===== src/rtl/multiport_ram_clr.sv =====
// multiport_ram_clr: multi-read-port RAM with byte-enable write, write-first reads and a self-clearing sweep
module multiport_ram_clr #(
  parameter int DATA_W = 16,
  parameter int ADDR_W = 6,
  parameter int NUM_RD = 2,
  parameter int BYTE_W = 8
) (
  input  logic                     CLK,
  input  logic                     RST,
  input  logic                     clr_start,
  output logic                     busy,
  input  logic                     we,
  input  logic [ADDR_W-1:0]        write_addr,
  input  logic [DATA_W/BYTE_W-1:0] be,
  input  logic [DATA_W-1:0]        DI,
  input  logic [NUM_RD-1:0]        re,
  input  logic [NUM_RD*ADDR_W-1:0] addr,
  output logic [NUM_RD*DATA_W-1:0] DO,
  output logic [NUM_RD-1:0]        DO_valid
);
  localparam int DEPTH = 2**ADDR_W;
  typedef enum logic {IDLE, CLEAR} state_t;
  state_t state_q, state_d;
  logic [ADDR_W-1:0] clr_ptr_q, clr_ptr_d;
  logic [DATA_W-1:0] mem_q [DEPTH];
  logic [DATA_W-1:0] wmask;
  logic [NUM_RD*DATA_W-1:0] do_q, do_d;
  logic [NUM_RD-1:0] vld_q, vld_d;
  logic wr_en;
  logic [NUM_RD-1:0] rd_en;
  assign busy = state_q == CLEAR;
  assign wr_en = !busy && we;
  assign rd_en = busy ? '0 : re;
  assign vld_d = rd_en;
  assign DO = do_q;
  assign DO_valid = vld_q;
  for (genvar k = 0; k < DATA_W/BYTE_W; k++) begin : g_mask
    assign wmask[k*BYTE_W +: BYTE_W] = {BYTE_W{be[k]}};
  end
  // Each read port sees the merged word when it hits the address being written this cycle.
  for (genvar i = 0; i < NUM_RD; i++) begin : g_rd
    logic [ADDR_W-1:0] a;
    logic [DATA_W-1:0] old;
    assign a = addr[i*ADDR_W +: ADDR_W];
    assign old = mem_q[a];
    assign do_d[i*DATA_W +: DATA_W] = !rd_en[i] ? do_q[i*DATA_W +: DATA_W] :
                                      (wr_en && write_addr == a) ? (old & ~wmask) | (DI & wmask) : old;
  end
  // Clear sweep advances one word per cycle and returns to IDLE after the last address.
  always_comb begin
    state_d = state_q;
    clr_ptr_d = clr_ptr_q;
    if (busy) begin
      clr_ptr_d = clr_ptr_q + 1'b1;
      state_d = &clr_ptr_q ? IDLE : CLEAR;
    end else if (clr_start) begin
      state_d = CLEAR;
      clr_ptr_d = '0;
    end
  end
  // Sequencer state and registered read outputs; reset restarts the sweep from address 0.
  always_ff @(posedge CLK) begin
    if (RST) begin
      state_q <= CLEAR;
      clr_ptr_q <= '0;
      do_q <= '0;
      vld_q <= '0;
    end else begin
      state_q <= state_d;
      clr_ptr_q <= clr_ptr_d;
      do_q <= do_d;
      vld_q <= vld_d;
    end
  end
  // Array storage: the sweep zeroes one word, otherwise enabled byte lanes take the user write.
  always_ff @(posedge CLK) begin
    if (!RST && busy) mem_q[clr_ptr_q] <= '0;
    else if (!RST && wr_en) mem_q[write_addr] <= (mem_q[write_addr] & ~wmask) | (DI & wmask);
  end
endmodule


===== config.mk =====
export PLATFORM = asap7
export DESIGN_NAME = multiport_ram_clr
export DESIGN_NICKNAME = d
export VERILOG_FILES = /design/src/rtl/multiport_ram_clr.sv
export SDC_FILE = /design/constraint.sdc
export NUM_CORES = 2
export LEC_CHECK = 0
export BUFFER_PORTS_ARGS = -buffer_cell BUFx2_ASAP7_75t_R
export CAP_MARGIN = 20
export CORE_ASPECT_RATIO = 0.7
export CORE_MARGIN = 1.2
export CORE_UTILIZATION = 45
export CORNER = BC
export CTS_BUF_LIST = BUFx8_ASAP7_75t_R BUFx16f_ASAP7_75t_R
export DETAILED_ROUTE_END_ITERATION = 10
export PLACE_DENSITY_LB_ADDON = 0.3
export SETUP_SLACK_MARGIN = 2.0
export SLEW_MARGIN = 0
export SYNTH_ARGS = -nofsm -noshare
export SYNTH_HDL_FRONTEND = slang
export SYNTH_SLANG_ARGS = --single-unit

===== constraint.sdc =====
# times in ps, capacitances in fF
create_clock -name CLK -period 870 [get_ports CLK]
set_clock_uncertainty 5 [all_clocks]
set_input_delay 43.5 -clock CLK [delete_from_list [all_inputs] [get_ports CLK]]
set_output_delay 43.5 -clock CLK [all_outputs]
set_load 0.5 [all_outputs]

=== Yosys cells after proc, flatten, opt, wreduce, memory -nomap -nowiden ===
Memory sizes are Yosys's and may differ from the RTL's.
Cells that the tools add are included.

* Memory bits (writable): 1024
* Bits in latches: 0
* Input bits: 42
* Word-level logic and storage cells: 43
* Memories: 1
* Output and inout port bits: 35
* Memory bits (read-only): 0
* Register bits after elaboration: 41

* Shift operators: 0
* Order comparisons: 0
* Add/subtract/negate cells: 1
* Equal/unequal tests: 2
* Bitwise gates (word level): 8
* Reductions and logical operators: 10
* Mux-type cells: 16
* Multipliers: 0
* Div/mod/pow operators: 0

{| class="wikitable"
|+ Memory list
! memory !! depth !! width !! read ports !! clocked after memory_dff !! wr ports !! RTL line !! RTL
|-
| mem_q || 64 || 16 || 3 || 0 || 1 || 25 || <nowiki>logic [DATA_W-1:0] mem_q [DEPTH];</nowiki>
|}

{| class="wikitable"
|+ Operators with widths
! cell !! count
|-
| $and A16 B16 Y16 || 4
|-
| $mux W16 || 3
|-
| $or A16 B16 Y16 || 3
|-
| $mux W6 || 3
|-
| $not A16 Y16 || 1
|-
| $reduce_or A16 Y1 || 1
|-
| $eq A6 B6 Y1 || 2
|-
| $mux W1 || 9
|-
| $add A6 B1 Y6 const B || 1
|-
| $reduce_and A6 Y1 || 1
|-
| $logic_and A1 B1 Y1 || 5
|-
| $logic_not A1 Y1 || 2
|-
| $mux W2 || 1
|-
| $reduce_bool A2 Y1 || 1
|}

=== Depth between registers and ports, before layout ===
* Depth after elaboration: 8
* Gate-level depth with buffers: 13
* Mapped depth without buffers: 7

=== Worst setup path after synthesis ===
No wires, ideal clock.

* Path kind: input to register
* Start point: input write_addr[1]
* End point: memory mem_q[9][10]
* Data required time: 849.8 ps
* Buffers on the path: 6
* Stages on the path: 12
* Setup slack: 574.9 ps
* Arrival: 275.0 ps
* Library setup time: 15.2 ps
* Cells stage by stage: BUFx3 INVx1 BUFx2 OR3x1 BUFx2 AND5x1 BUFx3 AND3x1 BUFx2 BUFx3 AND2x2 AO21x1

* Cells in the longest elaborated chain, start to end: 4
* Elaborated cells on any way between the ends: 5
* Those cells by class: mux: 2; bitwise: 2; memory: 1

{| class="wikitable"
|+ Ends and longest elaborated chain
! item !! RTL line !! RTL
|-
| start, declared || 13 || <nowiki>input logic [ADDR_W-1:0] write_addr,</nowiki>
|-
| $mem_v2 Z64 W16 || - ||
|-
| $and A16 B16 Y16 || 78 || <nowiki>else if (!RST && wr_en) mem_q[write_addr] <= (mem_q[write_addr] & ~wmask) | (DI & wmask);</nowiki>
|-
| $or A16 B16 Y16 || 78 ||
|-
| $mux W16 (no source line) || - ||
|-
| end, declared || 25 ||
|}

Several ways; a longest one is shown, not always the timed one.

=== Worst setup path in the final report ===
* Start point: input write_addr[2]
* End point: memory mem_q[49][13]

The elaborated chain is that of the path after synthesis.

==> metrics.yaml <==
status: "finished, violations left"
violations: "max-slew violations"
cts_tree: "built"
max-cap-violations: 0
synth_xor_area_share_pct: 0.209
finalHoldViolCount: 0
cp_data_arrival_time_ps: 704
yosys_warnings: 1
htree_levels: 2
grtUsageTotal_pct: 19.0
synthArstFlopShare_pct: 0
gr-total-overflow: 0
cts_buffers: 54
dr.pass1.iters: 6
gp_congestion: 0.683
r2r-start: "busy"
area_growth_pct: -1.97
clkTransAtPathRegs_ps: 15
report.final.slew_viol_count: 237
drtIter0Drc: 4865
setup_viol: 0
synth-seq-area-share_pct: 27.0
cts_resized: 0
rrSetupSlack_ps: 321
num_io_pins: 77
grt_max_degree: 132
worstSetupPathType: "input pin to register"
m4_length_mm: 12.2
ir_worst_vdd_v: 0.00235
routed_wl_mm: 47.7
initial_core_util_pct: 45.3
netlist_area_um2: 1150
yosys.area_share.simple_pct: 28.6
synth_comb_area_leader: "compound AO/OA/AOI/OAI gates"
synthFlopType: "DFFHQNx1"
drc: 0
cts_setup_buffers: 0
ys_ff_latch: 1065
syn_inst: 10100
slew_headroom_pct: -36.0
clkLatencyLatePin_ps: 86
final_common_cell: "NAND2x1"
diodes: 0
ys_types: 40
pwr_density_cell_nw_per_um2: 3820
final_cell_mix: "NAND2x1, OA211x2, DFFHQNx1"
final_nets: 9315
wl_m2_mm: 14.0
fin_crit_ps: 635
die-area_um2: 2810
end_kind: "register"
synthAdderAreaFrac_pct: 0
fmax_ghz: 1.58
routedWlPerCell_um: 4.87
fill_cells: 12200
min_path_type: "input pin to register"
die_h_um: 44.7
hpwl_mm: 30.3
drtAntennaViolNets: 0
startpoint: "write_addr[2]"
static-leakage-power_nw: 767
grt_pass1_vias: 85100
core.rowCount: 156
cts.path.max_buffers: 3
worst_pin_slew_ps: 435
worstPathMaxFanout: 64
drive_gt1_share_pct: 24.5
m3RoutedLength_mm: 19.4
crit_path_max_incr_delay_ps: 67
path_cells: "BUFx4 > INVx4 > BUFx16f > BUFx6f > OA211x2 > OR3x1 > AO21x1 > AO33x2 > OR2x2 > AO221x1"
fin_setup_tns_ps: 0
grt_pass1_wl_mm: 62.8
rsz0062_at_grt: "no"
root_buffer: "BUFx16f"
min_from: "re[1]"
die-width_um: 62.9
cp_slowest_cell: "OR2x2"
fin_crit_sh_pct: 72.9
crit_path_start_kind: "input pin"
final_util_pct: 44.4
coreArea_um2: 2540
vias: 110000
syn_avg_cell_area_um2: 0.114
port_buffers: 76
clkSinkCount: 1065
synth-compound-area-share_pct: 33.7
via_per_inst: 11.2
syn_nets: 10100
crit_required_ps: 939
==> worst paths after layout <==
check | to | cells after the start
worst max register to register | mem_q[63][13] | 7
worst max-delay path | mem_q[49][13] | 10
worst min register to register | DO[26] | 2
worst min-delay path | DO[19] | 5
==> routing by layer <==
layer / vias to the layer above / global-route usage, % / part of all wire, %
M4: 1805 / 14.9 / 26
M7: - / 0 / 0.0021
M1: 34900 / - / -
M2: 57800 / 42.1 / 29
M6: 6 / 0.295 / 0.46
M5: 201 / 4.14 / 3.9
M3: 15200 / 33.0 / 41
==> cells by family (layout without fill, tap and decap cells) <==
kind of cell,after synthesis,in the layout
simple gates,3724,3724
flops,1065,1065
compound gates,3319,3319
xor+xnor,15,15
buf+inv,1954,1192
==> sequential cells by signal (all words and copies together), names as in the netlist <==
register and flops:
mem_q 1024, DO 32, clr_ptr_q 6, DO_valid 2
busy 1
==> per-stage QoR <==
step / worst slack, ps / area, µm² / hold slack (ps) / instances / total power, mW
after global placement: 268 / 1100 / 38.7 / 9643 / 2.90
final: 235 / 1130 / 13.2 / 9785 / 4.32
after global routing: 283 / 1130 / 10.4 / 9785 / 4.33
after detailed placement: 262 / 1100 / 39.0 / 9644 / 2.90
after floorplan: 575 / 1150 / 37.7 / 10100 / 2.74
after CTS: 340 / 1130 / 0.132 / 9780 / 4.23
==> what timing repair did <==
action,4_1_cts,5_1_grt
setup endpoints to repair,0,0
endpoints found under the hold margin,39,0
hold buffers,38,0
==> cell usage after synthesis (14+ instances only) <==
library cell / n / area (µm²)
AND4x1: 47 / 4.80
BUFx3: 129 / 11.3
OA21x2: 123 / 12.6
OA31x2: 14 / 3.06
XNOR2x2: 15 / 2.41
AO33x2: 29 / 4.23
AND2x2: 231 / 20.2
NAND2x1: 1534 / 134
BUFx2: 997 / 72.7
INVx1: 812 / 35.5
AO32x1: 49 / 5.72
AO22x1: 14 / 1.84
OA211x2: 1399 / 163
DFFHQNx1: 1065 / 311
OR3x1: 543 / 47.5
AO221x1: 763 / 111
NOR2x1: 523 / 45.8
AO21x1: 844 / 73.8
OR2x2: 37 / 3.24
OA22x2: 29 / 4.23
AO222x2: 20 / 3.50
AND3x1: 680 / 59.5
OR4x1: 108 / 11.0
==> area by class of cell <==
| cell class | count | area (µm²) | area share [%] |
|---|---|---|---|
| Multi-Input combinational cell | 7058 | 720 | 63.8 |
| Sequential cell | 1065 | 311 | 27.5 |
| Inverter | 813 | 35.8 | 3.17 |
| Timing Repair Buffer | 281 | 26.6 | 2.36 |
| Clock buffer | 69 | 20.7 | 1.83 |
| Tap cell | 470 | 13.7 | 1.21 |
| Clock inverter | 29 | 1.88 | 0.167 |
==> worst max-delay path, delay by kind of cell <==
family                 cells  cell delay, ps
buffers and inverters      4             161
AND/OR/NAND/NOR            2              88
AO/OA/AOI/OAI              4             155
==> report_power, final <==
group / switching, mW / total, mW / internal, mW / leakage, nW
Clock: 0.735 / 1.42 / 0.687 / 21.9
Sequential: 0.0482 / 1.93 / 1.88 / 161
Combinational: 0.566 / 0.962 / 0.396 / 584
No activity file was read; power rests on OpenSTA's default activity.
